==> config.mk <==
export PLATFORM = asap7
export DESIGN_NAME = hash_request_sequencer
export DESIGN_NICKNAME = d
export VERILOG_FILES = /design/src/rtl/hash_request_sequencer.sv
export SDC_FILE = /design/constraint.sdc
export NUM_CORES = 1
export LEC_CHECK = 0
export BUFFER_PORTS_ARGS = -buffer_cell BUFx2_ASAP7_75t_R
export CAP_MARGIN = 15
export CORE_ASPECT_RATIO = 0.8
export CORE_UTILIZATION = 45
export CORNER = BC
export DETAILED_ROUTE_END_ITERATION = 8
export PLACE_DENSITY = 0.88
export SLEW_MARGIN = 15
export SYNTH_ARGS = -nofsm -noshare
export SYNTH_HDL_FRONTEND = slang
export SYNTH_SLANG_ARGS = --single-unit
==> constraint.sdc <==
# times in ps, capacitances in fF
create_clock -name clk -period 240 [get_ports clk]
set_input_delay 36 -clock clk [delete_from_list [all_inputs] [get_ports clk]]
set_output_delay 36 -clock clk [all_outputs]
set_load 5 [all_outputs]
==> src/rtl/hash_request_sequencer.sv <==
`default_nettype none
// ============================================================================
// Module      : hash_request_sequencer
// Description : Front-end stage in front of the hash table controller.
//               Accepts one read/write/delete request at a time, latches it,
//               drives the key to the external hash unit, issues the table
//               read, waits READ_LATENCY cycles, presents the operation to the
//               controller for a single evaluation cycle, then holds the
//               result as a response until it is accepted. Also keeps a
//               saturating count of stored elements.
//
// Ports:
//   clk, reset                 clock (rising edge) / synchronous active-high reset
//   req_valid_i/req_ready_o    request handshake
//   req_op_i                   00 nop, 01 read, 10 write, 11 delete
//   req_key_i, req_data_i      request key / write data
//   hash_key_o                 latched key driven to the hash unit
//   hash_adr_i                 per-table hash of hash_key_o (combinational)
//   tbl_rd_en_o, tbl_rd_adr_o  table read strobe / addresses
//   ctrl_key_o, ctrl_data_o    latched key / data to the controller
//   ctrl_op_o                  op to the controller (non-zero only in EVAL)
//   ctrl_hash_adr_o            registered hash addresses to the controller
//   ctrl_read_data_i           controller read data
//   ctrl_no_*_i, ctrl_key_already_present_i   controller status flags
//   resp_valid_o/resp_ready_i  response handshake
//   resp_data_o, resp_status_o held response (status: 000 ok, 001 not found,
//                              010 no deletion target, 011 no write space,
//                              100 key present)
//   element_count_o            number of stored elements
//
// Revision    : 1.0  initial release
// ============================================================================
module hash_request_sequencer #(
  parameter int unsigned KEY_WIDTH           = 2,
  parameter int unsigned DATA_WIDTH          = 32,
  parameter int unsigned NUMBER_OF_TABLES    = 3,
  parameter int unsigned HASH_TABLE_MAX_SIZE = 2,
  parameter int unsigned READ_LATENCY        = 1,
  parameter int unsigned COUNT_WIDTH         = 8
) (
  input  logic                                          clk,
  input  logic                                          reset,
  input  logic                                          req_valid_i,
  output logic                                          req_ready_o,
  input  logic [1:0]                                    req_op_i,
  input  logic [KEY_WIDTH-1:0]                          req_key_i,
  input  logic [DATA_WIDTH-1:0]                         req_data_i,
  output logic [KEY_WIDTH-1:0]                          hash_key_o,
  input  logic [HASH_TABLE_MAX_SIZE*NUMBER_OF_TABLES-1:0] hash_adr_i,
  output logic                                          tbl_rd_en_o,
  output logic [HASH_TABLE_MAX_SIZE*NUMBER_OF_TABLES-1:0] tbl_rd_adr_o,
  output logic [KEY_WIDTH-1:0]                          ctrl_key_o,
  output logic [DATA_WIDTH-1:0]                         ctrl_data_o,
  output logic [1:0]                                    ctrl_op_o,
  output logic [HASH_TABLE_MAX_SIZE*NUMBER_OF_TABLES-1:0] ctrl_hash_adr_o,
  input  logic [DATA_WIDTH-1:0]                         ctrl_read_data_i,
  input  logic                                          ctrl_no_element_found_i,
  input  logic                                          ctrl_no_deletion_target_i,
  input  logic                                          ctrl_no_write_space_i,
  input  logic                                          ctrl_key_already_present_i,
  output logic                                          resp_valid_o,
  input  logic                                          resp_ready_i,
  output logic [DATA_WIDTH-1:0]                         resp_data_o,
  output logic [2:0]                                    resp_status_o,
  output logic [COUNT_WIDTH-1:0]                        element_count_o
);

  localparam int unsigned c_ADR_W = HASH_TABLE_MAX_SIZE * NUMBER_OF_TABLES;
  // Down-counter spans READ_LATENCY-1 .. 0; keep at least one bit.
  localparam int unsigned c_CNT_W = (READ_LATENCY > 1) ? $clog2(READ_LATENCY) : 1;
  localparam logic [c_CNT_W-1:0]     c_RD_LOAD   = c_CNT_W'(READ_LATENCY - 1);
  localparam logic [COUNT_WIDTH-1:0] c_COUNT_MAX = '1;

  localparam logic [1:0] c_OP_NOP   = 2'b00;
  localparam logic [1:0] c_OP_READ  = 2'b01;
  localparam logic [1:0] c_OP_WRITE = 2'b10;
  localparam logic [1:0] c_OP_DEL   = 2'b11;

  localparam logic [2:0] c_ST_OK       = 3'b000;
  localparam logic [2:0] c_ST_NOTFOUND = 3'b001;
  localparam logic [2:0] c_ST_NODEL    = 3'b010;
  localparam logic [2:0] c_ST_NOSPACE  = 3'b011;
  localparam logic [2:0] c_ST_PRESENT  = 3'b100;

  typedef enum logic [1:0] {
    ST_IDLE = 2'd0,
    ST_READ = 2'd1,
    ST_EVAL = 2'd2,
    ST_RESP = 2'd3
  } state_t;

  state_t                  state_q, state_d;
  logic [c_CNT_W-1:0]      rd_cnt_q, rd_cnt_d;
  logic [1:0]              op_q, op_d;
  logic [KEY_WIDTH-1:0]    key_q, key_d;
  logic [DATA_WIDTH-1:0]   data_q, data_d;
  logic                    req_ready_q, req_ready_d;
  logic                    tbl_rd_en_q, tbl_rd_en_d;
  logic [c_ADR_W-1:0]      hash_adr_q, hash_adr_d;
  logic [1:0]              ctrl_op_q, ctrl_op_d;
  logic                    resp_valid_q, resp_valid_d;
  logic [DATA_WIDTH-1:0]   resp_data_q, resp_data_d;
  logic [2:0]              resp_status_q, resp_status_d;
  logic [COUNT_WIDTH-1:0]  count_q, count_d;

  logic [2:0]              w_status;

  // Controller status with fixed priority; only consumed during EVAL.
  always_comb begin
    w_status = c_ST_OK;
    if (ctrl_key_already_present_i) begin
      w_status = c_ST_PRESENT;
    end else if (ctrl_no_write_space_i) begin
      w_status = c_ST_NOSPACE;
    end else if (ctrl_no_deletion_target_i) begin
      w_status = c_ST_NODEL;
    end else if (ctrl_no_element_found_i) begin
      w_status = c_ST_NOTFOUND;
    end
  end

  always_comb begin
    state_d       = state_q;
    rd_cnt_d      = rd_cnt_q;
    op_d          = op_q;
    key_d         = key_q;
    data_d        = data_q;
    hash_adr_d    = hash_adr_q;
    resp_valid_d  = resp_valid_q;
    resp_data_d   = resp_data_q;
    resp_status_d = resp_status_q;
    count_d       = count_q;
    // Single-cycle strobes default low.
    tbl_rd_en_d   = 1'b0;
    ctrl_op_d     = c_OP_NOP;

    case (state_q)
      ST_IDLE: begin
        // A nop handshake is simply consumed and leaves everything as is.
        if (req_valid_i && req_ready_q && (req_op_i != c_OP_NOP)) begin
          op_d        = req_op_i;
          key_d       = req_key_i;
          data_d      = req_data_i;
          rd_cnt_d    = c_RD_LOAD;
          // Strobe lines up with the first READ cycle.
          tbl_rd_en_d = 1'b1;
          state_d     = ST_READ;
        end
      end

      ST_READ: begin
        // The hash unit sees the latched key from the first READ cycle on,
        // so that is when its result is captured for the controller.
        if (tbl_rd_en_q) begin
          hash_adr_d = hash_adr_i;
        end
        if (rd_cnt_q == '0) begin
          // ctrl_op is registered, so load it here to be live during EVAL.
          ctrl_op_d = op_q;
          state_d   = ST_EVAL;
        end else begin
          rd_cnt_d = rd_cnt_q - c_CNT_W'(1);
        end
      end

      ST_EVAL: begin
        resp_status_d = w_status;
        if ((op_q == c_OP_READ) && !ctrl_no_element_found_i) begin
          resp_data_d = ctrl_read_data_i;
        end else begin
          resp_data_d = '0;
        end
        if ((op_q == c_OP_WRITE) && (w_status == c_ST_OK) && (count_q != c_COUNT_MAX)) begin
          count_d = count_q + COUNT_WIDTH'(1);
        end else if ((op_q == c_OP_DEL) && (w_status == c_ST_OK) && (count_q != '0)) begin
          count_d = count_q - COUNT_WIDTH'(1);
        end
        resp_valid_d = 1'b1;
        state_d      = ST_RESP;
      end

      ST_RESP: begin
        // Data and status stay held; only valid drops on the handshake.
        if (resp_ready_i) begin
          resp_valid_d = 1'b0;
          state_d      = ST_IDLE;
        end
      end

      default: begin
        state_d = ST_IDLE;
      end
    endcase

    // Registered ready follows the next state, so it is high exactly in IDLE
    // (apart from the first cycle after reset, where every output is 0).
    req_ready_d = (state_d == ST_IDLE);
  end

  always_ff @(posedge clk) begin
    if (reset) begin
      state_q       <= ST_IDLE;
      rd_cnt_q      <= '0;
      op_q          <= '0;
      key_q         <= '0;
      data_q        <= '0;
      req_ready_q   <= 1'b0;
      tbl_rd_en_q   <= 1'b0;
      hash_adr_q    <= '0;
      ctrl_op_q     <= '0;
      resp_valid_q  <= 1'b0;
      resp_data_q   <= '0;
      resp_status_q <= '0;
      count_q       <= '0;
    end else begin
      state_q       <= state_d;
      rd_cnt_q      <= rd_cnt_d;
      op_q          <= op_d;
      key_q         <= key_d;
      data_q        <= data_d;
      req_ready_q   <= req_ready_d;
      tbl_rd_en_q   <= tbl_rd_en_d;
      hash_adr_q    <= hash_adr_d;
      ctrl_op_q     <= ctrl_op_d;
      resp_valid_q  <= resp_valid_d;
      resp_data_q   <= resp_data_d;
      resp_status_q <= resp_status_d;
      count_q       <= count_d;
    end
  end

  assign req_ready_o     = req_ready_q;
  assign hash_key_o      = key_q;
  assign ctrl_key_o      = key_q;
  assign ctrl_data_o     = data_q;
  assign tbl_rd_en_o     = tbl_rd_en_q;
  // First READ cycle passes the live hash through; afterwards the captured
  // copy holds the address steady.
  assign tbl_rd_adr_o    = tbl_rd_en_q ? hash_adr_i : hash_adr_q;
  assign ctrl_hash_adr_o = hash_adr_q;
  assign ctrl_op_o       = ctrl_op_q;
  assign resp_valid_o    = resp_valid_q;
  assign resp_data_o     = resp_data_q;
  assign resp_status_o   = resp_status_q;
  assign element_count_o = count_q;

endmodule
`default_nettype wire

==> asap7_excerpts/config.mk <==
# From asap7/config.mk (excerpt)
# A value set with ?= is a default, which the design's own settings replace.
export DONT_USE_CELLS          = *x1p*_ASAP7* *xp*_ASAP7*
export DONT_USE_CELLS          += SDF* ICG*
export IO_PLACER_H             ?= M4
export IO_PLACER_V             ?= M5
export PLACE_DENSITY ?= 0.60
export MIN_ROUTING_LAYER       ?= M2
export MIN_CLK_ROUTING_LAYER   ?= M4
export MAX_ROUTING_LAYER       ?= M7
==> asap7_excerpts/tech.lef <==
# From asap7/lef/asap7_tech_1x_201209.lef (excerpt)
LAYER M2
  TYPE ROUTING ;
  DIRECTION HORIZONTAL ;
  WIDTH 0.018 ;
  PITCH 0.045 0.036 ;
END M2
LAYER M3
  TYPE ROUTING ;
  DIRECTION VERTICAL ;
  PITCH 0.036 ;
  WIDTH 0.018 ;
END M3
LAYER M4
  TYPE ROUTING ;
  DIRECTION HORIZONTAL ;
  PITCH 0.048 ;
  WIDTH 0.024 ;
END M4
LAYER M5
  TYPE ROUTING ;
  DIRECTION VERTICAL ;
  PITCH 0.048 ;
  WIDTH 0.024 ;
END M5
LAYER M6
  TYPE ROUTING ;
  DIRECTION HORIZONTAL ;
  PITCH 0.064 ;
  WIDTH 0.032 ;
END M6
LAYER M7
  TYPE ROUTING ;
  DIRECTION VERTICAL ;
  PITCH 0.064 ;
  WIDTH 0.032 ;
  TYPE ROUTING ;
  DIRECTION VERTICAL ;
END M7
# From asap7/lef/asap7sc7p5t_28_R_1x_220121a.lef (excerpt)
SITE asap7sc7p5t
  CLASS CORE ;
  SIZE 0.054 BY 0.270 ;
END asap7sc7p5t
==> asap7_excerpts/setRC.tcl <==
# From asap7/setRC.tcl (excerpt)
# Resistance in kohm and capacitance in fF, per um of wire. Final timing uses extracted values instead.
set_layer_rc -layer M2 -resistance 4.62311E-02 -capacitance 1.84542E-01
set_layer_rc -layer M3 -resistance 3.63251E-02 -capacitance 1.53955E-01
set_layer_rc -layer M4 -resistance 2.03083E-02 -capacitance 1.89434E-01
set_layer_rc -layer M5 -resistance 1.93005E-02 -capacitance 1.71593E-01
set_layer_rc -layer M6 -resistance 1.18619E-02 -capacitance 1.76146E-01
set_layer_rc -layer M7 -resistance 1.25311E-02 -capacitance 1.47030E-01
set_wire_rc -signal -resistance 3.23151E-02 -capacitance 1.73323E-01
set_wire_rc -clock -resistance 5.13971E-02 -capacitance 1.44549E-01
==> asap7_excerpts/cells.lib <==
/* Parts of the Liberty data used for synthesis and timing (excerpt, values as in the source).
   Cells: for some kinds of gate, the type with the most total area after synthesis of the first
   run. Some cells of the worst setup path after layout of the first run are included. Delay tables
   are given for some arcs of that path. Of an arc's conditions, only those that set its delay on
   the path are kept. The other tables are samples, cut to their first index points. All files have
   the units and conditions of the first. Other cells, attributes and tables are omitted. */
/* asap7/lib/NLDM/asap7sc7p5t_AO_RVT_FF_nldm_211120.lib.gz */
library (asap7sc7p5t_AO_RVT_FF_nldm_211120) {
  delay_model : table_lookup;
  capacitive_load_unit (1,ff);
  leakage_power_unit : "1pW";
  time_unit : "1ps";
  voltage_unit : "1V";
  input_threshold_pct_fall : 50;
  input_threshold_pct_rise : 50;
  nom_temperature : 0;
  nom_voltage : 0.77;
  output_threshold_pct_fall : 50;
  output_threshold_pct_rise : 50;
  slew_lower_threshold_pct_fall : 10;
  slew_lower_threshold_pct_rise : 10;
  slew_upper_threshold_pct_fall : 90;
  slew_upper_threshold_pct_rise : 90;
  operating_conditions (PVT_0P77V_0C) {
    process : 1;
    temperature : 0;
    voltage : 0.77;
  }
  lu_table_template (delay_template_7x7_x1) {
    variable_1 : input_net_transition;
    variable_2 : total_output_net_capacitance;
  }
  cell (AO22x1_ASAP7_75t_R) {
    area : 0.13122;
    leakage_power () {
      value : 71.8776;
    }
    pin (Y) {
      direction : output;
      function : "(A1 * A2) + (B1 * B2)";
    }
    pin (A1) {
      direction : input;
      capacitance : 0.415121;
      rise_capacitance : 0.415121;
      fall_capacitance : 0.414887;
    }
    pin (A2) {
      direction : input;
      capacitance : 0.451093;
      rise_capacitance : 0.445555;
      fall_capacitance : 0.451093;
    }
    pin (B1) {
      direction : input;
      capacitance : 0.439486;
      rise_capacitance : 0.439486;
      fall_capacitance : 0.434294;
    }
    pin (B2) {
      direction : input;
      capacitance : 0.466129;
      rise_capacitance : 0.466129;
      fall_capacitance : 0.465552;
    }
  }
  cell (AO22x2_ASAP7_75t_R) {
    area : 0.1458;
    pin (Y) {
      direction : output;
      function : "(A1 * A2) + (B1 * B2)";
      timing () {
        related_pin : "B1";
        timing_sense : positive_unate;
        timing_type : combinational;
        when : "(!A1 * A2 * B2)";
        cell_fall (delay_template_7x7_x1) {
          index_1 ("5, 10, 20, 40, 80, 160, 320");
          index_2 ("1.44, 2.88, 5.76, 11.52, 23.04, 46.08, 92.16");
          values ( \
            "18.8397, 21.364, 25.5227, 32.8112, 46.4778, 73.3176, 126.817", \
            "20.2553, 22.7792, 26.9496, 34.2427, 47.9066, 74.7507, 128.256", \
            "23.4499, 25.9572, 30.1263, 37.3798, 51.0498, 77.8894, 131.393", \
            "28.9483, 31.5174, 35.7058, 42.9492, 56.6408, 83.479, 136.98", \
            "36.6608, 39.3609, 43.6813, 50.9964, 64.789, 91.6994, 145.177", \
            "47.7199, 50.6864, 55.2587, 62.788, 76.5275, 103.5, 157.283", \
            "63.8332, 67.1971, 72.2223, 80.1482, 93.9731, 120.732, 174.297" \
          );
        }
      }
    }
    pin (A1) {
      direction : input;
      capacitance : 0.572704;
      rise_capacitance : 0.572704;
      fall_capacitance : 0.572347;
    }
    pin (A2) {
      direction : input;
      capacitance : 0.622443;
      rise_capacitance : 0.615006;
      fall_capacitance : 0.622443;
    }
    pin (B1) {
      direction : input;
      capacitance : 0.609381;
      rise_capacitance : 0.609381;
      fall_capacitance : 0.601837;
    }
    pin (B2) {
      direction : input;
      capacitance : 0.648766;
      rise_capacitance : 0.648766;
      fall_capacitance : 0.64873;
    }
  }
}
/* asap7/lib/NLDM/asap7sc7p5t_INVBUF_RVT_FF_nldm_220122.lib.gz */
library (asap7sc7p5t_INVBUF_RVT_FF_nldm_211120) {
  cell (INVx1_ASAP7_75t_R) {
    area : 0.04374;
    leakage_power () {
      value : 32.6162;
    }
    pin (Y) {
      direction : output;
      function : "!A";
    }
    pin (A) {
      direction : input;
      capacitance : 0.683716;
      rise_capacitance : 0.683678;
      fall_capacitance : 0.683716;
    }
  }
}
/* asap7/lib/NLDM/asap7sc7p5t_OA_RVT_FF_nldm_211120.lib.gz */
library (asap7sc7p5t_OA_RVT_FF_nldm_211120) {
  cell (OA211x2_ASAP7_75t_R) {
    area : 0.11664;
    leakage_power () {
      value : 109.87;
    }
    pin (Y) {
      direction : output;
      function : "(A1 * B * C) + (A2 * B * C)";
    }
    pin (A1) {
      direction : input;
      capacitance : 0.541166;
      rise_capacitance : 0.536639;
      fall_capacitance : 0.541166;
    }
    pin (A2) {
      direction : input;
      capacitance : 0.570419;
      rise_capacitance : 0.570067;
      fall_capacitance : 0.570419;
    }
    pin (B) {
      direction : input;
      capacitance : 0.437017;
      rise_capacitance : 0.437017;
      fall_capacitance : 0.430291;
    }
    pin (C) {
      direction : input;
      capacitance : 0.447261;
      rise_capacitance : 0.447261;
      fall_capacitance : 0.439142;
    }
  }
}
/* asap7/lib/NLDM/asap7sc7p5t_SIMPLE_RVT_FF_nldm_211120.lib.gz */
library (asap7sc7p5t_SIMPLE_RVT_FF_nldm_250407) {
  lu_table_template (delay_template_7x7) {
    variable_1 : input_net_transition;
    variable_2 : total_output_net_capacitance;
  }
  cell (AND2x2_ASAP7_75t_R) {
    area : 0.08748;
    cell_leakage_power : 91.3895;
    leakage_power () {
      value : 91.3895;
    }
    pin (Y) {
      direction : output;
      function : "(A * B)";
    }
    pin (A) {
      direction : input;
      capacitance : 0.565527;
      rise_capacitance : 0.565527;
      fall_capacitance : 0.554236;
    }
    pin (B) {
      direction : input;
      capacitance : 0.577011;
      rise_capacitance : 0.576139;
      fall_capacitance : 0.577011;
    }
  }
  cell (XNOR2x1_ASAP7_75t_R) {
    area : 0.17496;
    pin (Y) {
      direction : output;
      function : "(A * B) + (!A * !B)";
      timing () {
        related_pin : "B";
        timing_sense : non_unate;
        timing_type : combinational;
        cell_rise (delay_template_7x7) {
          index_1 ("5, 10, 20, 40, 80, 160, 320");
          index_2 ("0.72, 1.44, 2.88, 5.76, 11.52, 23.04, 46.08");
          values ( \
            "7.48955, 9.42992, 13.1912, 20.5606, 35.1665, 64.327, 122.584", \
            "8.69749, 10.626, 14.3929, 21.7887, 36.4105, 65.5635, 123.844", \
            "10.4827, 12.7339, 16.782, 24.187, 38.8596, 68.0303, 126.346", \
            "13.1471, 15.8437, 20.5617, 28.8471, 43.7112, 72.9112, 131.223", \
            "17.0647, 20.4156, 26.1903, 36.0884, 52.9014, 82.6742, 141.003", \
            "23.2177, 27.3522, 34.4944, 46.808, 66.8938, 101.004, 160.736", \
            "32.6497, 38.0876, 47.2901, 62.5635, 87.5743, 128.546, 197.043" \
          );
        }
      }
    }
    pin (A) {
      direction : input;
      capacitance : 1.68122;
      rise_capacitance : 1.63658;
      fall_capacitance : 1.68122;
    }
    pin (B) {
      direction : input;
      capacitance : 1.69924;
      rise_capacitance : 1.68495;
      fall_capacitance : 1.69924;
    }
  }
}
/* asap7/lib/NLDM/asap7sc7p5t_SEQ_RVT_FF_nldm_220123.lib */
library (asap7sc7p5t_SEQ_RVT_FF_nldm_220123) {
  lu_table_template (delay_template_7x7) {
    variable_1 : input_net_transition;
    variable_2 : total_output_net_capacitance;
  }
  power_lut_template (passive_power_template_7x1) {
    variable_1 : input_transition_time;
  }
  cell (DFFHQNx1_ASAP7_75t_R) {
    area : 0.2916;
    leakage_power () {
      value : 150.698;
    }
    pin (QN) {
      direction : output;
      function : "IQN";
      timing () {
        related_pin : "CLK";
        timing_sense : non_unate;
        timing_type : rising_edge;
        cell_fall (delay_template_7x7) {
          index_1 ("5, 10, 20, 40, 80, 160, 320");
          index_2 ("0.72, 1.44, 2.88, 5.76, 11.52, 23.04, 46.08");
          values ( \
            "32.221, 35.789, 41.5655, 50.4255, 65.2031, 92.4605, 145.878", \
            "33.746, 37.3171, 43.095, 51.954, 66.7169, 93.9906, 147.409", \
            "36.461, 40.0331, 45.8049, 54.6668, 69.46, 96.7046, 150.123", \
            "40.3932, 43.9543, 49.7248, 58.5865, 73.3693, 100.627, 154.045", \
            "45.564, 49.1282, 54.8955, 63.7651, 78.5317, 105.809, 159.231", \
            "52.3004, 55.8437, 61.6145, 70.4879, 85.2735, 112.537, 165.966", \
            "60.604, 64.1543, 69.9242, 78.7897, 93.5819, 120.861, 174.31" \
          );
        }
      }
    }
    pin (CLK) {
      direction : input;
      capacitance : 0.52201;
      rise_capacitance : 0.517449;
      fall_capacitance : 0.52201;
      internal_power () {
        when : "(!D * !QN)";
        fall_power (passive_power_template_7x1) {
          index_1 ("5, 10, 20");
          values ( \
            "0.729938, 0.724046, 0.718802" \
          );
        }
      }
    }
    pin (D) {
      direction : input;
      capacitance : 0.62135;
      rise_capacitance : 0.62135;
      fall_capacitance : 0.619256;
    }
    ff (IQN,IQNN) {
      clocked_on : "CLK";
      next_state : "!D";
    }
  }
}
---- Word-level counts from Yosys, hierarchy flattened ----
Cells that the tools add are included.
cells by class
  $add $sub $neg .......................... 3
  eq/ne operators ......................... 9
  muxes and demuxes ....................... 18
  bitwise logic cells ..................... 2
  reductions and logical operators ........ 22
operator list
  cell                   count
  $mux W32               1
  $mux W8                2
  $mux W2                5
  $add A8 B1 Y8 const B  1
  $eq A2 B2 Y1 const B   4
  $ne A8 B8 Y1 const B   1
  $pmux W2 S4            1
  $reduce_and A2 Y1      4
  $reduce_bool A2 Y1     4
  $reduce_bool A8 Y1     1
  $sub A8 B1 Y8 const B  1
  $logic_and A1 B1 Y1    7
  $mux W6                1
  $mux W1                5
  $eq A2 B1 Y1 const B   2
  $logic_not A2 Y1       2
  $ne A2 B2 Y1 const B   2
  $pmux W1 S2            2
  $logic_not A3 Y1       1
  $mux W3                1
  $reduce_or A3 Y1       1
  $not A1 Y1             2
  $reduce_or A2 Y1       1
  $logic_not A1 Y1       1
  $sub A1 B1 Y1 const B  1
word-level totals
  flip-flop bits (word level) ............. 93
  bits of input ports ..................... 82
  output and inout port bits .............. 96

---- Depth between registers and ports, before layout ----
Gate-level depths: netlist of the first run.
  word-level depth ........................ 9
  depth in mapped cells ................... 11
  mapped depth without buffers ............ 10

---- Least setup slack after synthesis of the first run ----
OpenSTA, ideal clock, no wires.
  path type ............................... reg-to-reg
  from .................................... reg op_q[1]
  to ...................................... reg count_q[6] (netlist: element_count_o[6])
  setup time .............................. 15.0 ps
  arrival time ............................ 246.0 ps
  data required time ...................... 225.0 ps
  slack ................................... -21.0 ps
  stages on the path, launching flop included .. 11
  path buffers ............................ 0
  clock period less this slack ............ 261.0 ps
  cells stage by stage .................... DFFHQNx1 -> OR5x1 -> NOR2x1 -> NAND2x2 -> FAx1 -> AND3x1 -> INVx1 -> OR4x1 -> AO22x2 -> XNOR2x1 -> AND2x2
on the way
  word-level cells in the longest chain between the ends .. 5
  elaborated cells between the ends (all ways) .. 9
  those cells by class .................... eq/ne (2); mux (1); reduce/logical (6)
ends and longest elaborated chain
  item                                                         line      text
  from (decl)                                                  94        logic [1:0] op_q, op_d;
  from (signal assigned)                                       218       op_q <= op_d;
  $eq A2 B2 Y1, on equally long branches                       173, 175
  $logic_and A1 B1 Y1, on equally long branches (2 in series)  173, 175
  $reduce_bool A2 Y1 (no line)                                 n/a
  $reduce_and A2 Y1 (no line)                                  n/a
  to (signal assigned)                                         228       count_q <= count_d;
  to (decl)                                                    104       logic [COUNT_WIDTH-1:0] count_q, count_d;
Several ways; a longest one is shown, not always the timed one.
A chain may end at the register's enable or synchronous reset.

---- Worst setup path in the final report of the first run ----
  from .................................... reg count_q[4] (netlist: element_count_o[4])
  to ...................................... reg count_q[6] (netlist: element_count_o[6])
on the way
  word-level cells in the longest chain between the ends .. 4
  elaborated cells between the ends (all ways) .. 10
  those cells by class .................... add/sub (2); eq/ne (1); mux (2); reduce/logical (5)
ends and longest elaborated chain
  item
  branches (longest 4 deep; another with $sub A8 B1 Y8)
Parallel ways; which one is timed is not known. The select of a mux whose other input is x is not followed.

---- Use of the excerpt's cells after synthesis of the first run ----
cells by type
  cell type         count  area of all instances (µm²)
  DFFHQNx1          92     26.827
  OA211x2           45     5.249
  AO22x1            34     4.461
  INVx1             97     4.243
  AND2x2            45     3.937
  XNOR2x1           4      0.700
  AO22x2            3      0.437
  other types (24)  140    13.005
  all cells         460    58.859

---- Worst setup path after layout of the first run, arc by arc ----
Loads are pin plus wire capacitance. Wire resistance can move a delay away from a plain table lookup.
launch
  path type ............................... reg-to-reg
  launch clock arrival .................... 48.5 ps
arcs
  cell type  timing arc  transitions   wire delay to the input (ps)  input transition (ps)  load (fF)  cell delay (ps)
  DFFHQNx1   CLK -> QN   rise -> fall  0.0                           20.2                   1.46       40.1
  OR4x1      D -> Y      fall -> fall  0.1                           17.5                   1.64       30.9
  OR2x2      A -> Y      fall -> fall  0.2                           14.9                   4.02       22.8
  NAND2x2    B -> Y      fall -> rise  0.4                           15.0                   2.60       10.9
  FAx1       CI -> CON   rise -> fall  0.2                           14.5                   2.40       20.8
  OR4x1      D -> Y      fall -> fall  0.2                           33.8                   0.78       29.7
  OR4x1      D -> Y      fall -> fall  0.1                           10.4                   0.75       26.4
  AO22x2     B1 -> Y     fall -> fall  0.1                           10.1                   1.75       20.8
  XNOR2x1    B -> Y      fall -> rise  0.1                           9.3                    0.63       8.3
  AND2x2     B -> Y      rise -> rise  0.0                           12.7                   0.67       15.4
at the end point
  arrival time ............................ 276.0 ps
  data required time ...................... 281.5 ps
  slack ................................... 5.5 ps

==> metrics.cfg, run 1 <==
[yosys]
yosysTopAreaCell = DFFHQNx1
ys_top_cells_by_count = INVx1, DFFHQNx1, AND2x2, OA211x2, NAND2x1
ys_warn_count = 1
synth_area_leaders = DFFHQNx1, OA211x2, AO22x1
synth.top_cell.area_share_pct = 45.6
synthCells = 460
seq_area_frac_synth_pct = 45.6
synth_most_common_cell = INVx1
synth_seq_cells = 92
async_reset_ff_share_pct = 0
synth.avg_cell_area_sq_um = 0.128
synth_ff_type = DFFHQNx1
synth_cell_types = 31
synth_nets = 543
syn_area_sq_um = 58.9

[clock_tree]
htreeDepth = 3
numCtsBuffers = 9
clock_sinks = 92
cts_tree = built
clk_latency_ps = 49
root_buffer = BUFx4
clkTransAtPathRegs_ps = 21
post_cts_resized = 0
clock_path_buffers = 2

[setup_path]
regToRegEndpoint = element_count_o[6]$_SDFFE_PP0P_
start_kind = register
path_max_fanout = 3
crit-reg2reg-launch = element_count_o[4]$_SDFFE_PP0P_
endpoint_kind = register
cpPeakStageDelay_ps = 40
arrival_ps = 276
rrSetupSlack_ps = 6
crit_type = register to register
path_cells = OR4x1 > OR2x2 > NAND2x2 > FAx1 > OR4x1 > OR4x1 > AO22x2 > XNOR2x1 > AND2x2
critPathRequiredTime_ps = 282
r2r_cells = 9
critPathSlowestCell = DFFHQNx1
crit_family = simple AND/OR/NAND/NOR gates
cp.buffers_inverters = 0
cpMostUsedCell = OR4x1

[die]
start_util_pct = 46.2
dieArea_sq_um = 181
io_pins = 178
die_height_um = 12.2
die_w_um = 14.8
rows = 37
core_sq_um = 127

[routing]
via_count = 4720
antenna_left = 0
wl_per_cell_um = 1.84
wl_mm = 1.33
drtPass1Iterations = 4
drt_iter0_markers = 103
drcViolationCount = 0
routed_via_density = 6.52

[pwr]
ir_drop_v = 0.00548
cellLeakagePower_nw = 51.2
powerDensity_nw_per_um2 = 17900

[finish]
drive_above_1_share_pct = 49.8
fin_nets = 728
fillers = 590
area_delta_synth_final_pct = 30.2
insertedDiodeCount = 0

[placed_design]
place_congestion = 0.609
place_hpwl_mm = 1.05
io_buffers = 177

[timing]
period_share_pct = 97.7
drv_slew = 0
finalSetupViolCount = 0
max_freq_ghz = 4.27
tns_ps = 0
finalHoldViolCount = 0
max_slew_margin_pct = 66.6
whs_ps = 4.78
skew_ps = 3.21
period_minus_slack_ps = 234
worstMarginPinSlew_ps = 107

[global_routing]
grt_max_degree = 65
grt.total_usage_pct = 9.19
grt_overflow = 0
grt_pass1_wl_mm = 2.14
grt_pass1_vias = 4650

[min_path]
hold_end = ctrl_key_o[1]$_SDFFE_PP0P_
hold_depth = 2
min-delay-start = req_key_i[1]
hold_class = input port to register

[outcome]
status = completed

[flow_run]
maxCapViolCount = 0

## worst reg2reg max path: stages, from the launching register on
cell and delay (ps):
DFFHQNx1 40, OR4x1 31, OR2x2 23, NAND2x2 11, FAx1 21, OR4x1 30, OR4x1 27, AO22x2 21
XNOR2x1 8, AND2x2 15
## metal layers
layer / share of wire, % / wire (um) / GRT usage, %
M2: 34 / 457 / 19.2
M7: 0 / 0 / 0
M6: 0 / 0 / 0
M4: 14 / 181 / 5.36
M5: 7.5 / 100 / 4.37
M3: 44 / 592 / 16.7
## cells in the final DEF, fill, tap and decap left out, drive strengths merged
| master | n |
|---|---|
| XNOR2 | 5 |
| AND4 | 3 |
| FA | 1 |
| DFFHQN | 92 |
| AND5 | 1 |
| AO21 | 19 |
| NOR2 | 6 |
| AND2 | 45 |
| AO32 | 2 |
| AND3 | 8 |
| OR4 | 7 |
| INV | 99 |
| NAND3 | 1 |
| NAND2 | 42 |
| OAI21 | 2 |
| BUF | 217 |
| AO22 | 37 |
| OA21 | 3 |
| AOI21 | 4 |
| OR3 | 4 |
| OA211 | 45 |
| OR2 | 2 |
| OR5 | 5 |
## area by class of cell
cell class	count	area [sq um]	share of cell area, %
Sequential cell	92	26.8	35.0
Timing Repair Buffer	203	15.2	19.9
Clock buffer	14	2.33	3.04
Clock inverter	2	0.190	0.247
Multi-Input combinational cell	242	25.7	33.5
Inverter	97	4.24	5.54
Tap cell	74	2.16	2.82
## where the power goes
group          leakage (nW)  internal [W]  switching, W
registers              15.1      0.000622     0.0000190
clock network          2.25      0.000267      0.000204
logic                  33.8      0.000116      0.000143
## worst max-delay path by stage
stage	from	to	slack [ps]	cells past startpoint
final	element_count_o[4]$_SDFFE_PP0P_	element_count_o[6]$_SDFFE_PP0P_	6	9
after CTS	element_count_o[7]$_SDFFE_PP0P_	element_count_o[4]$_SDFFE_PP0P_	5	9
after detailed placement	ctrl_no_write_space_i	element_count_o[4]$_SDFFE_PP0P_	-13	11
after floorplan	element_count_o[0]$_SDFFE_PP0P_	element_count_o[6]$_SDFFE_PP0P_	-18	9
after global placement	ctrl_no_write_space_i	element_count_o[6]$_SDFFE_PP0P_	-8	11
after global routing	element_count_o[7]$_SDFFE_PP0P_	element_count_o[4]$_SDFFE_PP0P_	-0.2	9
## registers in the layout, indices dropped and copies added, names as in the netlist
register,cells
ctrl_op_o,2
ctrl_hash_adr_o,6
req_ready_o,1
tbl_rd_en_o,1
ctrl_key_o,2
resp_status_o,3
op_q,2
element_count_o,8
resp_data_o,32
resp_valid_o,1
state_q,2
ctrl_data_o,32
## timing repair
action,in CTS,in global routing
hold buffers,1,0
hold endpoints to repair,4,0
setup buffers,0,2
setup endpoints to repair,0,2
## per-stage QoR
stage	util, %	cell area (sq um)	power (W)	std cells	worst slack, ps
after floorplan	-	58.9	0.000843	460	-18.0
after global placement	58.0	73.9	0.000920	705	-8.40
after detailed placement	58.0	73.9	0.000923	705	-12.7
after CTS	60.1	76.5	0.00138	722	4.62
after global routing	60.2	76.6	0.00141	724	-0.223
final	60.2	76.6	0.00137	724	5.55
## cell families (layout without fill, tap and decap cells)
| group | Yosys count | in the layout | synth area share, % |
|---|---|---|---|
| buffers and inverters | 126 | 316 | 10.9 |
| AND/OR/NAND/NOR | 124 | 124 | 19.5 |
| AO/OA/AOI/OAI | 112 | 112 | 22.2 |
| flip-flops | 92 | 92 | 45.6 |
| XOR/XNOR | 5 | 5 | 1.46 |
| adder cells (fa/ha/maj) | 1 | 1 | 0.347 |
No activity file was read; power rests on OpenSTA's default activity.
==> run 2: changes to the inputs <==
==> constraint.sdc (replaced) <==
# times in ps, capacitances in fF
create_clock -name clk -period 240 [get_ports clk]
set_input_delay 0 -clock clk [delete_from_list [all_inputs] [get_ports clk]]
set_output_delay 0 -clock clk [all_outputs]
set_load 5 [all_outputs]
==> metrics.cfg, run 2 (synthesis gave the netlist of run 1 again) <==
[timing]
finalHoldViolCount = 0
max_freq_ghz = 4.07
max_slew_margin_pct = 75.2
grt_setup_unrepaired = yes
worstMarginPinSlew_ps = 79.4
period_minus_slack_ps = 246
period_share_pct = 102
finalSetupViolCount = 1
whs_ps = 1.40
final.setup.worst_slack_ps = -5.97
skew_ps = 4.48
tns_ps = -5.97
drv_slew = 0

[clock_tree]
clk_latency_ps = 51
numCtsBuffers = 9
htreeDepth = 3
clock_path_buffers = 2
clkTransAtPathRegs_ps = 24
cts_tree = built
root_buffer = BUFx4
clock_sinks = 92

[routing]
drtPass1Iterations = 3
drt_iter0_markers = 122
drcViolationCount = 0
routed_via_density = 6.26
via_count = 5989
antenna_left = 0
wl_per_cell_um = 1.88
wl_mm = 1.80

[finish]
final_common_cell = BUFx2
most-common-layout-cells = BUFx2, INVx1, DFFHQNx1
stdcell_area_sq_um = 93.9
fin_nets = 961
fillers = 554
area_delta_synth_final_pct = 59.5
insertedDiodeCount = 0
drive_above_1_share_pct = 63.2

[global_routing]
grt_pass1_wl_mm = 2.54
grt_max_degree = 47
grt.total_usage_pct = 11.0
grt_overflow = 0
grt_pass1_vias = 5602

[pwr]
total_power_w = 0.00145
powerDensity_nw_per_um2 = 15400
cellLeakagePower_nw = 63.3
ir_drop_v = 0.00692

[placed_design]
place_ws_ps = -6.86
place_congestion = 0.561
placed_cell_area_sq_um = 74.0
io_buffers = 177
place_hpwl_mm = 1.05

[setup_path]
crit-reg2reg-launch = op_q[1]$_SDFFE_PP0P_
start_kind = register
path_max_fanout = 3
critPathRequiredTime_ps = 283
arrival_ps = 289
endpoint_kind = register
critPathLaunch = op_q[1]$_SDFFE_PP0P_
crit_type = register to register
r2r_cells = 11
rrSetupSlack_ps = -6
regToRegEndpoint = element_count_o[6]$_SDFFE_PP0P_

[die]
io_pins = 178
core_sq_um = 127
dieArea_sq_um = 181
start_util_pct = 46.2
die_height_um = 12.2
die_w_um = 14.8
rows = 37

[min_path]
min-delay-start = ctrl_no_write_space_i
hold_class = input port to register
hold_depth = 4
hold_end = resp_status_o[0]$_SDFFE_PP0P_

[outcome]
failed_checks = setup timing
status = finished, violations left

[flow_run]
maxCapViolCount = 0

-- run 2: power by group --
part	internal (W)	leakage (nW)	switching [W]
Combinational	0.000178	46.0	0.000170
Sequential	0.000622	15.1	0.0000202
Clock	0.000241	2.12	0.000216
-- run 2: stage by stage --
step           util, %  instances
3_3_place_gp      58.1        706
5_1_grt           73.7        957
6_report          73.7        957
3_5_place_dp      58.1        706
2_1_floorplan        -        460
4_1_cts           68.6        868
-- run 2: final cells by class --
class / instances / area, sq um / area share (%)
clock buffer: 12 / 2.03 / 2.16
clock inverter: 4 / 0.583 / 0.621
inverter: 97 / 4.24 / 4.52
multi-input combinational: 242 / 25.7 / 27.4
sequential: 92 / 26.8 / 28.6
tap: 74 / 2.16 / 2.30
timing repair buffer: 436 / 32.3 / 34.5
-- run 2: worst max-delay path by stage --
stage / depth (start not counted) / slack, ps / endpoint
6_report: 11 / -6 / element_count_o[6]$_SDFFE_PP0P_
2_1_floorplan: 9 / -18 / element_count_o[6]$_SDFFE_PP0P_
3_5_place_dp: 11 / -7 / element_count_o[6]$_SDFFE_PP0P_
3_3_place_gp: 11 / -1 / element_count_o[6]$_SDFFE_PP0P_
5_1_grt: 11 / -11 / element_count_o[6]$_SDFFE_PP0P_
4_1_cts: 11 / -2 / element_count_o[6]$_SDFFE_PP0P_
-- run 2: repair_timing --
item / 4_1_cts / 5_1_grt
setup buffers: 1 / 5
endpoints found under the setup margin: 1 / 2
gates resized for setup: 0 / 1
hold buffers: 145 / 84
pin swaps: 2 / 3
hold endpoints to repair: 84 / 32
-- run 2: metal layers --
metal	global-route usage, %	wire (um)	vias to the layer above
M7	0	0	-
M6	0	0	0
M5	4.30	108	0
M4	5.61	209	126
M3	23.9	945	471
M2	19.7	536	3058
M1	-	-	2334
-- run 2: worst max-delay path: stages (launching register included) --
cell      delay, ps
DFFHQNx1         41
OR5x1            37
NOR2x2           13
NAND2x2           9
FAx1             20
BUFx3            20
AND3x1           19
INVx1             7
OR4x1            26
AO22x2           20
XNOR2x1           8
AND2x2           15
